File: src/rtl/demux_1to5_buf.sv
// demux_1to5_buf: registered 1-to-5 demultiplexer into five single-entry slots.
// Each slot has a valid/ack handshake, and a full slot back-pressures the source.
`default_nettype none

module demux_1to5_buf #(
  parameter int DATA_WIDTH = 32
) (
  input  logic                  clk,
  input  logic                  reset,
  input  logic                  in_valid,
  output logic                  in_ready,
  input  logic [2:0]            selector,
  input  logic [DATA_WIDTH-1:0] data_in,
  output logic [4:0]            out_valid,
  input  logic [4:0]            out_ack,
  output logic [DATA_WIDTH-1:0] data_out_0,
  output logic [DATA_WIDTH-1:0] data_out_1,
  output logic [DATA_WIDTH-1:0] data_out_2,
  output logic [DATA_WIDTH-1:0] data_out_3,
  output logic [DATA_WIDTH-1:0] data_out_4
);

  logic [4:0]            dest_oh;
  logic [4:0]            load;
  logic [4:0]            valid_q;
  logic [4:0]            valid_d;
  logic [DATA_WIDTH-1:0] data_q [5];

  // Codes 4..7 all alias to slot 4.
  always_comb begin
    dest_oh = 5'b00001 << selector[1:0];
    if (selector[2]) begin
      dest_oh = 5'b10000;
    end
  end

  assign in_ready = !reset && (|(dest_oh & (~valid_q | out_ack)));
  assign load     = dest_oh & {5{in_valid && in_ready}};
  assign valid_d  = (valid_q & ~out_ack) | load;

  always_ff @(posedge clk) begin
    if (reset) begin
      valid_q <= 5'b0;
    end else begin
      valid_q <= valid_d;
    end
  end

  for (genvar k = 0; k < 5; k++) begin : g_slot
    always_ff @(posedge clk) begin
      if (reset) begin
        data_q[k] <= '0;
      end else if (load[k]) begin
        data_q[k] <= data_in;
      end
    end
  end

  assign out_valid  = valid_q;
  assign data_out_0 = data_q[0];
  assign data_out_1 = data_q[1];
  assign data_out_2 = data_q[2];
  assign data_out_3 = data_q[3];
  assign data_out_4 = data_q[4];

endmodule

`default_nettype wire

File: config.mk
export PLATFORM = asap7
export DESIGN_NAME = demux_1to5_buf
export DESIGN_NICKNAME = d
export VERILOG_FILES = /design/src/rtl/demux_1to5_buf.sv
export SDC_FILE = /design/constraint.sdc
export NUM_CORES = 1
export LEC_CHECK = 0
export BUFFER_PORTS_ARGS = -buffer_cell BUFx3_ASAP7_75t_R
export CORE_MARGIN = 1
export CORE_UTILIZATION = 50
export CORNER = WC
export CTS_BUF_LIST = BUFx8_ASAP7_75t_R
export DETAILED_ROUTE_END_ITERATION = 10
export GPL_TIMING_DRIVEN = 0
export PLACE_DENSITY = 0.74
export RECOVER_POWER = 50
export SYNTH_ARGS = -nofsm -noshare
export SYNTH_HDL_FRONTEND = slang
export SYNTH_SLANG_ARGS = --single-unit
File: constraint.sdc
# times in ps, capacitances in fF
create_clock -name clk -period 820 [get_ports clk]
set_input_delay 41 -clock clk [delete_from_list [all_inputs] [get_ports clk]]
set_output_delay 41 -clock clk [all_outputs]
set_load 10 [all_outputs]
== Word-level counts from Yosys, hierarchy flattened ==
Memory sizes are Yosys's and may differ from the RTL's.
Index checks and enable logic that the tools add are counted.

* Shifts and indexed selects: 1
* Reduce and logical (&&, ||, !) cells: 4
* Bitwise logic cells: 12
* Muxes and demuxes: 23

{| class="wikitable"
|+ Operators with widths
! cell !! number
|-
| $mux 32 || 5
|-
| $mux 1 || 17
|-
| $and 5x5->5 || 3
|-
| $not 5->5 || 2
|-
| $or 5x5->5 || 2
|-
| $mux 5 || 1
|-
| $or 1x1->1 || 5
|-
| $reduce_or 5->1 || 1
|-
| $shl 1x2->5 const A || 1
|-
| $logic_and 1x1->1 || 2
|-
| $logic_not 1->1 || 1
|}

* Logic and storage cells: 42
* Bits in writable memories: 160
* Memories: 1
* Bits in registers: 5

{| class="wikitable"
|+ Memory list
! name !! words !! bits a word !! rd ports !! clocked after memory_dff !! wr ports !! RTL line !! source
|-
| data_q || 5 || 32 || 5 || 0 || 5 || 27 || <nowiki>logic [DATA_WIDTH-1:0] data_q [5];</nowiki>
|}

== Logic depth before layout (Yosys ltp) ==
Gate-level depths: netlist of run 1.

* Depth after elaboration: 11
* Depth in mapped cells: 7
* Depth with buffers taken out: 4

== Least setup slack after synthesis of run 1 ==
OpenSTA, ideal clock, no wires.

* Kind: reg-to-output
* From: register valid_q[4] (netlist: out_valid[4])
* To: output in_ready
* Required time: 779.0 ps
* Data arrival time: 351.9 ps
* Path buffers: 1
* Slack: 427.1 ps
* Cell stages (with the launch flop): 6
* Path through: DFFHQNx1 -> OR2x2 -> AO32x1 -> OR4x1 -> BUFx2 -> AND2x2

* Cells in the longest elaborated chain, start to end: 5

{| class="wikitable"
|+ Ends and longest elaborated chain
! element !! RTL line !! source
|-
| from (decl) || 25 || <nowiki>logic [4:0] valid_q;</nowiki>
|-
| from (signal assigned) || 45 || <nowiki>valid_q <= valid_d;</nowiki>
|-
| $not 5->5 || 37 || <nowiki>assign in_ready = !reset && (|(dest_oh & (~valid_q | out_ack)));</nowiki>
|-
| $or 5x5->5 || 37 ||
|-
| $and 5x5->5 || 37 ||
|-
| $reduce_or 5->1 || 37 ||
|-
| $logic_and 1x1->1 || 37 ||
|-
| to (decl) || 11 || <nowiki>output logic in_ready,</nowiki>
|}

No other way between the ends.

== Worst setup path in the final report of run 1 ==
Same ends and word-level chain as after synthesis.

==> results of run 1 <==
through the flow:
step / instances / utilization [%] / setup slack (ps) / hold slack [ps]
floorplan: 1189 / - / 427 / 70.3
global placement: 1520 / 58.6 / 388 / 97.1
detailed placement: 1520 / 58.6 / 386 / 97.4
CTS: 1555 / 60.4 / 280 / 0.511
global route: 1562 / 59.8 / 266 / 0.466
finish: 1562 / 59.8 / 278 / 2.43
sequential cells by signal, summed over array words and instances, names as in the netlist:
| signal | count |
|---|---|
| data_q | 160 |
| out_valid | 5 |
worst paths after layout:
path | start | to | slack [ps]
worst max-delay path | out_valid[4] | in_ready | 278
worst min-delay path | data_in[31] | data_q[4][31] | 2
worst max register to register | out_valid[1] | data_q[2][19] | 403
worst min register to register | data_q[2][6] | data_q[2][6] | 111
power by group:
group | internal [mW] | switching, mW
combinational | 0.0323 | 0.0792
clock | 0.0742 | 0.0783
sequential | 0.199 | 0.00373
area by class of cell:
type | instances | area [um2] | share of cell area [%]
well taps | 126 | 3.67 | 2.09
inverters | 172 | 7.52 | 4.28
clock buffers | 21 | 3.67 | 2.09
plain buffers | 153 | 11.8 | 6.69
multi-input cells | 699 | 83.2 | 47.3
flip-flops and latches | 165 | 48.1 | 27.4
repair buffers | 215 | 16.3 | 9.26
clock inverters | 11 | 1.53 | 0.871
cells by family (layout without fill, tap and decap cells):
| kind of cell | Yosys count | count (layout) |
|---|---|---|
| buf+inv | 325 | 572 |
| flops | 165 | 165 |
| compound gates | 329 | 329 |
| simple gates | 370 | 370 |
synthesized netlist by cell type:
cell        n  area, um2
OR4x1       1      0.102
BUFx2     132       9.62
OA31x2      1      0.219
OAI21x1     1      0.117
NOR3x1      2      0.321
OA211x2    32       3.73
AO32x1      2      0.233
NOR2x1      3      0.262
AO221x1   160       23.3
INVx1     172       7.52
AND3x1    226       19.8
OA21x2      2      0.204
DFFHQNx1  165       48.1
BUFx4f      6      0.700
AOI211x1  128       22.4
BUFx3      13       1.14
AND2x2    131       11.5
BUFx6f      2      0.292
AO33x2      3      0.437
AND4x1      2      0.204
OR2x2       5      0.437
repair_timing:
item,in CTS,in global routing
setup buffers,0,0
endpoints found under the hold margin,3,7
gates resized for setup,0,0
hold buffers,3,7
placed cells by master, fill, tap and decap left out:
cell / count
AND2x2: 131
AND3x1: 226
AND4x1: 2
AO221x1: 160
AO32x1: 2
AO33x2: 3
AOI211x1: 128
BUFx2: 306
BUFx3: 54
BUFx4f: 6
BUFx6f: 2
BUFx8: 21
CKINVDCx5p33: 1
CKINVDCx6p67: 1
DFFHQNx1: 165
INVx1: 172
INVx3: 1
INVx4: 4
INVx5: 2
INVx6: 2
NOR2x1: 3
NOR3x1: 2
OA211x2: 32
OA21x2: 2
OA31x2: 1
OAI21x1: 1
OR2x2: 5
OR4x1: 1
worst max-delay path: stages, from the launching register on:
cell and delay (ps):
DFFHQNx1 93, OR2x2 47, AO32x1 46, OR4x1 77
BUFx2 57, AND2x2 40, BUFx3 44
layer usage:
layer  global-route usage (%)  part of all wire [%]  up-vias
M7                          0                     0        -
M5                       3.33                   3.3        0
M1                          -                     -     4778
M2                       34.0                    35     7081
M3                       27.8                    47     1230
M6                          0                     0        0
M4                       5.21                    15      177
==> impl_metrics.toml, run 1 <==
[floorplan]
row_count = 63
die-height_um = 19.4
initial_core_util_pct = 51.2
io_pins = 209
chipWidth_um = 19.4
die_area_um2 = 375
core_um2 = 294

[power]
finalPower_uw = 469
peakVddDrop_uv = 1270
power_density_nw_per_um2 = 2670
cellLeakagePower_nw = 2290

[clock_network]
cts.sinks = 165
clk_pin_slew_worst_paths_ps = 27
cts.path.max_buffers = 2
cts_tree = "done"
htree_levels = 4
cts-root-buf = "BUFx8"
insertion_delay_ps = 94
cts_buffers = 17

[logic_synthesis]
ys_types = 21
postSynthAreaPerCell_um2 = 0.127
synthAdderAreaFrac_pct = 0
synth_nets = 1232
synth_compound_area_share_pct = 33.6
syn_area_um2 = 151
ys_seq_elements = 165
ys_warn_count = 1
yosysSeqAreaShare_pct = 31.9
synth-simple-area-share_pct = 21.6
synth_comb_area_leader = "compound AO/OA/AOI/OAI gates"
synth_xor_area_share_pct = 0
synthCells = 1189

[detailed_routing]
wire_per_inst_um = 2.92
wl_m4_um = 684
postRouteAntennaNets = 0
vias_per_cell = 8.49
drc = 0
num_vias = 13300
m2_length_um = 1590
drtIter0Drc = 469
dr_wl_m3_um = 2130
drt_pass1_iterations = 6
routed_wl_um = 4560

[placed_design]
port_buffers = 205
post-dp-hpwl_um = 3320
place_congestion = 0.604
place_area_um2 = 172

[job]
max_cap_violations = 0

[timing]
rsz0062_at_grt = "no"
fmax_ghz = 1.85
finalHoldViolCount = 0
final-max-slew-violation-count = 0
finalSetupViolCount = 0
setup_tns_ps = 0
tightest_slew_ps = 119
fin_skew_ps = 5.42
period_share_pct = 66.1
max_slew_margin_pct = 62.7
final.min_clock_period_ps = 542

[finish]
antenna_cells = 0
drive_gt1_share_pct = 40.0
final_area_um2 = 176
area_growth_pct = 16.7
fillers = 1639
nets = 1466

[global_routing]
overflow = 0
grt_use_total_pct = 14.4
grt_pass1_wl_um = 6560
grt_start_max_net_pins = 17
grt_pass1_vias = 11500

[critical_path]
cp_max_fo = 10
crit_required_ps = 779
cp.arrival_ps = 501
startpoint_type = "flop"
end_kind = "output pin"
rr_worst_depth = 6
crit_type = "reg -> out"

[min_path]
min_path_type = "in -> reg"
whs_path_depth = 3

[outcome]
status = "finished, final reports clean"
Note: power is estimated with default switching activity, not from simulation.
==> inputs of run 2 (changes only) <==
clock period = 500 ps   (was 820 ps; I/O delays follow)
==> run 2 against run 1 <==
  * Sequential share of layout area fell by 0.34 points
  * Setup slack got worse by 270 ps
  * First-iteration DRC count rose by 3.8%
  * Sequential power rose by 64%
  * Hold slack got worse by 0.93 ps
  * Die area did not move
  * Non-clock buffer count rose by 30
  * Via count rose by 1.3%
  * Largest power group unchanged
  * Highest routed layer unchanged
==> impl_metrics.toml, run 2 (synthesis results as in run 1) <==
[outcome]
status = "finished, final reports clean"

[finish]
layout.cells.non_filler = 1592
most-common-layout-cells = "BUFx2, AND3x1, INVx1, DFFHQNx1, AO221x1"
fillers = 1635
nets = 1496
final_common_cell = "BUFx2"
antenna_cells = 0
fin_util_pct = 60.5
largest_register_ffs = 160
drive_gt1_share_pct = 41.3
area_growth_pct = 18.2
top_register = "data_q"

[critical_path]
crit_type = "reg -> out"
crit_required_ps = 475
end_kind = "output pin"
cp_max_fo = 10
cp.arrival_ps = 466
startpoint_type = "flop"

[floorplan]
die-height_um = 19.4
core_um2 = 294
chipWidth_um = 19.4
io_pins = 209
row_count = 63
initial_core_util_pct = 51.2
die_area_um2 = 375

[power]
power_density_nw_per_um2 = 4340
peakVddDrop_uv = 2080
cellLeakagePower_nw = 2320

[global_routing]
grt_pass1_wl_um = 6610
grt_start_max_net_pins = 17
grt_pass1_vias = 11600
grt_use_total_pct = 14.5
overflow = 0

[detailed_routing]
postRouteAntennaNets = 0
wire_per_inst_um = 2.88
drt_pass1_iterations = 7
drtIter0Drc = 487
routed_wl_um = 4590
vias_per_cell = 8.44
num_vias = 13400
drc = 0

[timing]
tightest_slew_ps = 120
final-max-slew-violation-count = 0
finalHoldViolCount = 0
max_slew_margin_pct = 62.6
final.min_clock_period_ps = 491
fin_skew_ps = 5.91
fmax_ghz = 2.04
setup_tns_ps = 0
period_share_pct = 98.2
rsz0062_at_grt = "no"
finalSetupViolCount = 0

[clock_network]
cts-root-buf = "BUFx8"
cts_buffers = 17
cts.sinks = 165
cts.path.max_buffers = 2
htree_levels = 4
insertion_delay_ps = 95
cts_tree = "done"
clk_pin_slew_worst_paths_ps = 28

[job]
max_cap_violations = 0

[placed_design]
port_buffers = 205
post-dp-hpwl_um = 3320
dp.cells = 1520
place_congestion = 0.604

[min_path]
min_path_type = "in -> reg"
## run 2: cell types whose count changed in the layout (fill, tap and decap cells not counted)
| cell | before | now |
|---|---|---|
| OR4x2 | 0 | 1 |
| BUFx2 | 306 | 336 |
| OR4x1 | 1 | 0 |
## run 2: critical path: stages, from the launching register on
cell and delay, ps:
DFFHQNx1 91, OR2x2 47, AO32x1 46, OR4x2 95
AND2x2 45, BUFx3 44
## run 2: per-layer routing
metal | part of all wire (%) | wire [um] | track usage (%)
M7 | 0 | 0 | 0
M2 | 35 | 1580 | 34.1
M6 | 0 | 0 | 0
M3 | 47 | 2160 | 28.1
M4 | 15 | 695 | 5.22
M5 | 3.2 | 145 | 3.31
## run 2: layout make-up
type | instances | area [um2] | share of cell area, %
sequential | 165 | 48.1 | 27.0
inverter | 172 | 7.52 | 4.23
tap | 126 | 3.67 | 2.06
clock buffer | 21 | 3.67 | 2.06
buffer | 152 | 11.7 | 6.56
clock inverter | 11 | 1.53 | 0.860
timing repair buffer | 246 | 18.5 | 10.4
multi-input combinational | 699 | 83.2 | 46.8
## run 2: power by group
group	leakage, nW	total (mW)	internal, mW	switching [mW]
Sequential	424	0.333	0.326	0.00610
Combinational	1810	0.188	0.0555	0.131
Clock	88.1	0.251	0.122	0.129
Total	2320	0.772	0.504	0.266
## run 2: what timing repair did
item / in CTS / in global routing
pin swaps: 1 / 1
setup buffers: 0 / 5
hold buffers: 36 / 0
setup endpoints to repair: 1 / 1
hold endpoints to repair: 36 / 0
gates resized for setup: 1 / 0
## run 2: worst paths after layout
kind / start / endpoint / slack, ps / cells after the start
setup / recovery: out_valid[4] / in_ready / 9 / 5
hold / removal: out_ack[3] / out_valid[3] / 2 / 4
setup reg to reg: out_valid[4] / data_q[3][4] / 35 / 7
hold reg to reg: data_q[2][6] / data_q[2][6] / 111 / 2
## run 2: through the flow
step                      hold WS (ps)  total power [mW]  cell area [um2]  setup WS, ps
final                             1.50             0.772              178          8.93
after global routing            0.0943             0.785              178         0.547
after CTS                         1.04             0.772              180          1.60
after detailed placement          81.4             0.531              172          81.8
after global placement            81.1             0.530              172          84.0
after floorplan                   54.3             0.482              151           123
==> inputs of run 3 (changes only) <==
ABC_AREA = 1   (was not set)
CTS_CLUSTER_DIAMETER = 25   (was not set)
PLACE_DENSITY = 0.76   (was 0.74)
==> run 3 against run 2 <==
  * First-iteration DRC count shrank 81%
  * Clock power fell by 2%
  * Combinational power decreased by 43%
  * Via count fell by 45%
  * Count of clock-buffer cells in the layout shrank 3
  * Design area shrank 23%
  * Global-route usage is 4.1 points lower
  * Clock skew increased by 0.072 ps
==> impl_metrics.toml, run 3 <==
[logic_synthesis]
yosys-top-cells-area = "DFFHQNx1, NAND3x1, OAI21x1, INVx1, BUFx2"
yosysTopAreaCell = "DFFHQNx1"
yosysSeqAreaShare_pct = 43.2
syn_area_um2 = 111
ys.flop_type = "DFFHQNx1"
async_flop_share_pct = 0
synthCells = 779
ys_warn_count = 1
synth_nets = 822
ys_types = 18
postSynthAreaPerCell_um2 = 0.143
yosysMostFrequentCell = "INVx1"
ys_seq_elements = 165
yosys-top-cells-count = "INVx1, DFFHQNx1, NAND3x1"
synth_top_area_share_pct = 43.2

[power]
peakVddDrop_uv = 2330
cellLeakagePower_nw = 1820
power_density_nw_per_um2 = 4960

[timing]
final-max-slew-violation-count = 0
rsz0062_at_grt = "no"
tightest_slew_ps = 137
finalHoldViolCount = 0
fin_skew_ps = 5.99
finalSetupViolCount = 0
fmax_ghz = 2.29
final.min_clock_period_ps = 437
setup_slack_ps = 63.5
max_slew_margin_pct = 57.3
period_share_pct = 87.3
setup_tns_ps = 0

[critical_path]
cp_cell_sequence = "OR2x2, AND2x2, AO21x1, OAI21x1, NOR2x1, BUFx3, BUFx3, NAND3x1, OAI21x1"
startpoint_type = "flop"
cp_max_fo = 10
end_kind = "flop"
cp_top_family = "simple AND/OR/NAND/NOR gates"
crit_type = "reg -> reg"
crit_required_ps = 586
max_stage_delay_ps = 83
crit_buf_inv = 2
critPathSlowestCell = "DFFHQNx1"
cp.arrival_ps = 522

[detailed_routing]
drtIter0Drc = 92
routed_wl_um = 2410
vias_per_cell = 6.44
dr_wl_m3_um = 1140
num_vias = 7338
postRouteAntennaNets = 0
drt_pass1_iterations = 4
m2_length_um = 925
wl_m4_um = 228
wire_per_inst_um = 2.11
drc = 0

[finish]
most-common-layout-cells = "BUFx2, INVx1, DFFHQNx1, NAND3x1, OAI21x1"
antenna_cells = 0
drive_gt1_share_pct = 34.0
final_common_cell = "BUFx2"
area_growth_pct = 22.8
fin_util_pct = 63.1
nets = 1061
top_register = "data_q"
largest_register_ffs = 160

[floorplan]
core_um2 = 217
die-height_um = 16.9
io_pins = 209
initial_core_util_pct = 51.4
die_area_um2 = 286
row_count = 54
chipWidth_um = 16.9

[global_routing]
grt_pass1_vias = 7234
grt_pass1_wl_um = 3760
grt_use_total_pct = 10.4
overflow = 0
grt_start_max_net_pins = 18

[min_path]
min_path_type = "in -> reg"

[placed_design]
post-place-ws_ps = 44.1
post-dp-hpwl_um = 1850
place_congestion = 0.553
port_buffers = 173

[clock_network]
cts_tree = "done"
insertion_delay_ps = 92
clk_pin_slew_worst_paths_ps = 28
cts_buffers = 17
cts-root-buf = "BUFx8"
cts.sinks = 165
cts_setup_buffers = 0
cts.path.max_buffers = 2
htree_levels = 4

[job]
max_cap_violations = 0

[outcome]
status = "finished, final reports clean"
==> run 3: cells by family (layout without fill, tap and decap cells) <==
family                 count (synthesis)  after routing  share of synthesized area, %
buffers and inverters                260            512                          13.1
DFF                                  165            165                          43.2
and+or+nand+nor                      182            182                          25.2
AOI/OAI and AO/OA                    172            172                          18.5
==> run 3: layout make-up <==
| class | count | area, um2 |
|---|---|---|
| Buffer | 87 | 7.03 |
| Clock buffer | 18 | 3.15 |
| Clock inverter | 14 | 2.92 |
| Fill cell | 1210 | 79.8 |
| Inverter | 173 | 7.57 |
| Multi-Input combinational cell | 354 | 48.6 |
| Sequential cell | 165 | 48.1 |
| Tap cell | 108 | 3.15 |
| Timing Repair Buffer | 220 | 16.2 |
==> run 3: metal layers <==
| metal | up-vias | share of wire (%) | track usage [%] |
|---|---|---|---|
| M1 | 2907 | - | - |
| M2 | 3913 | 38 | 23.2 |
| M3 | 400 | 47 | 20.4 |
| M4 | 118 | 9.5 | 3.82 |
| M5 | 0 | 4.8 | 3.59 |
| M6 | 0 | 0 | 0 |
| M7 | - | 0 | 0 |
==> run 3: per-stage QoR <==
step,instance area [um2],power (mW),hold WS (ps),std cells
floorplan,111,0.420,46.4,779
global placement,130,0.442,71.0,1060
detailed placement,130,0.443,70.2,1060
CTS,139,0.685,10.6,1139
global route,137,0.694,12.1,1139
finish,137,0.679,13.7,1139
==> run 3: worst min-delay path, delay by kind of cell <==
kind / cells / cell delay (ps)
AO/OA/AOI/OAI: 2 / 66
buffers and inverters: 1 / 35
==> run 3: report_power, final <==
part / leakage, nW / switching [mW] / internal [mW] / total (mW)
logic: 1310 / 0.0789 / 0.0272 / 0.107
clock network: 88.9 / 0.133 / 0.113 / 0.247
registers: 421 / 0.00556 / 0.319 / 0.325
total: 1820 / 0.218 / 0.459 / 0.679
==> run 3: what timing repair did <==
| item | CTS | global route |
|---|---|---|
| hold buffers | 47 | 0 |
| resized for setup | 0 | 0 |
| endpoints found under the hold margin | 165 | 0 |
==> run 3: final timing paths <==
| check | slack [ps] | depth (start not counted) | startpoint | to |
|---|---|---|---|---|
| worst min-delay path | 14 | 3 | in_valid | data_q[4][0] |
| worst max register to register | 63 | 9 | out_valid[4] | data_q[1][21] |
| worst max-delay path | 63 | 9 | out_valid[4] | data_q[1][21] |
| worst min register to register | 76 | 1 | data_q[2][26] | data_q[2][26] |
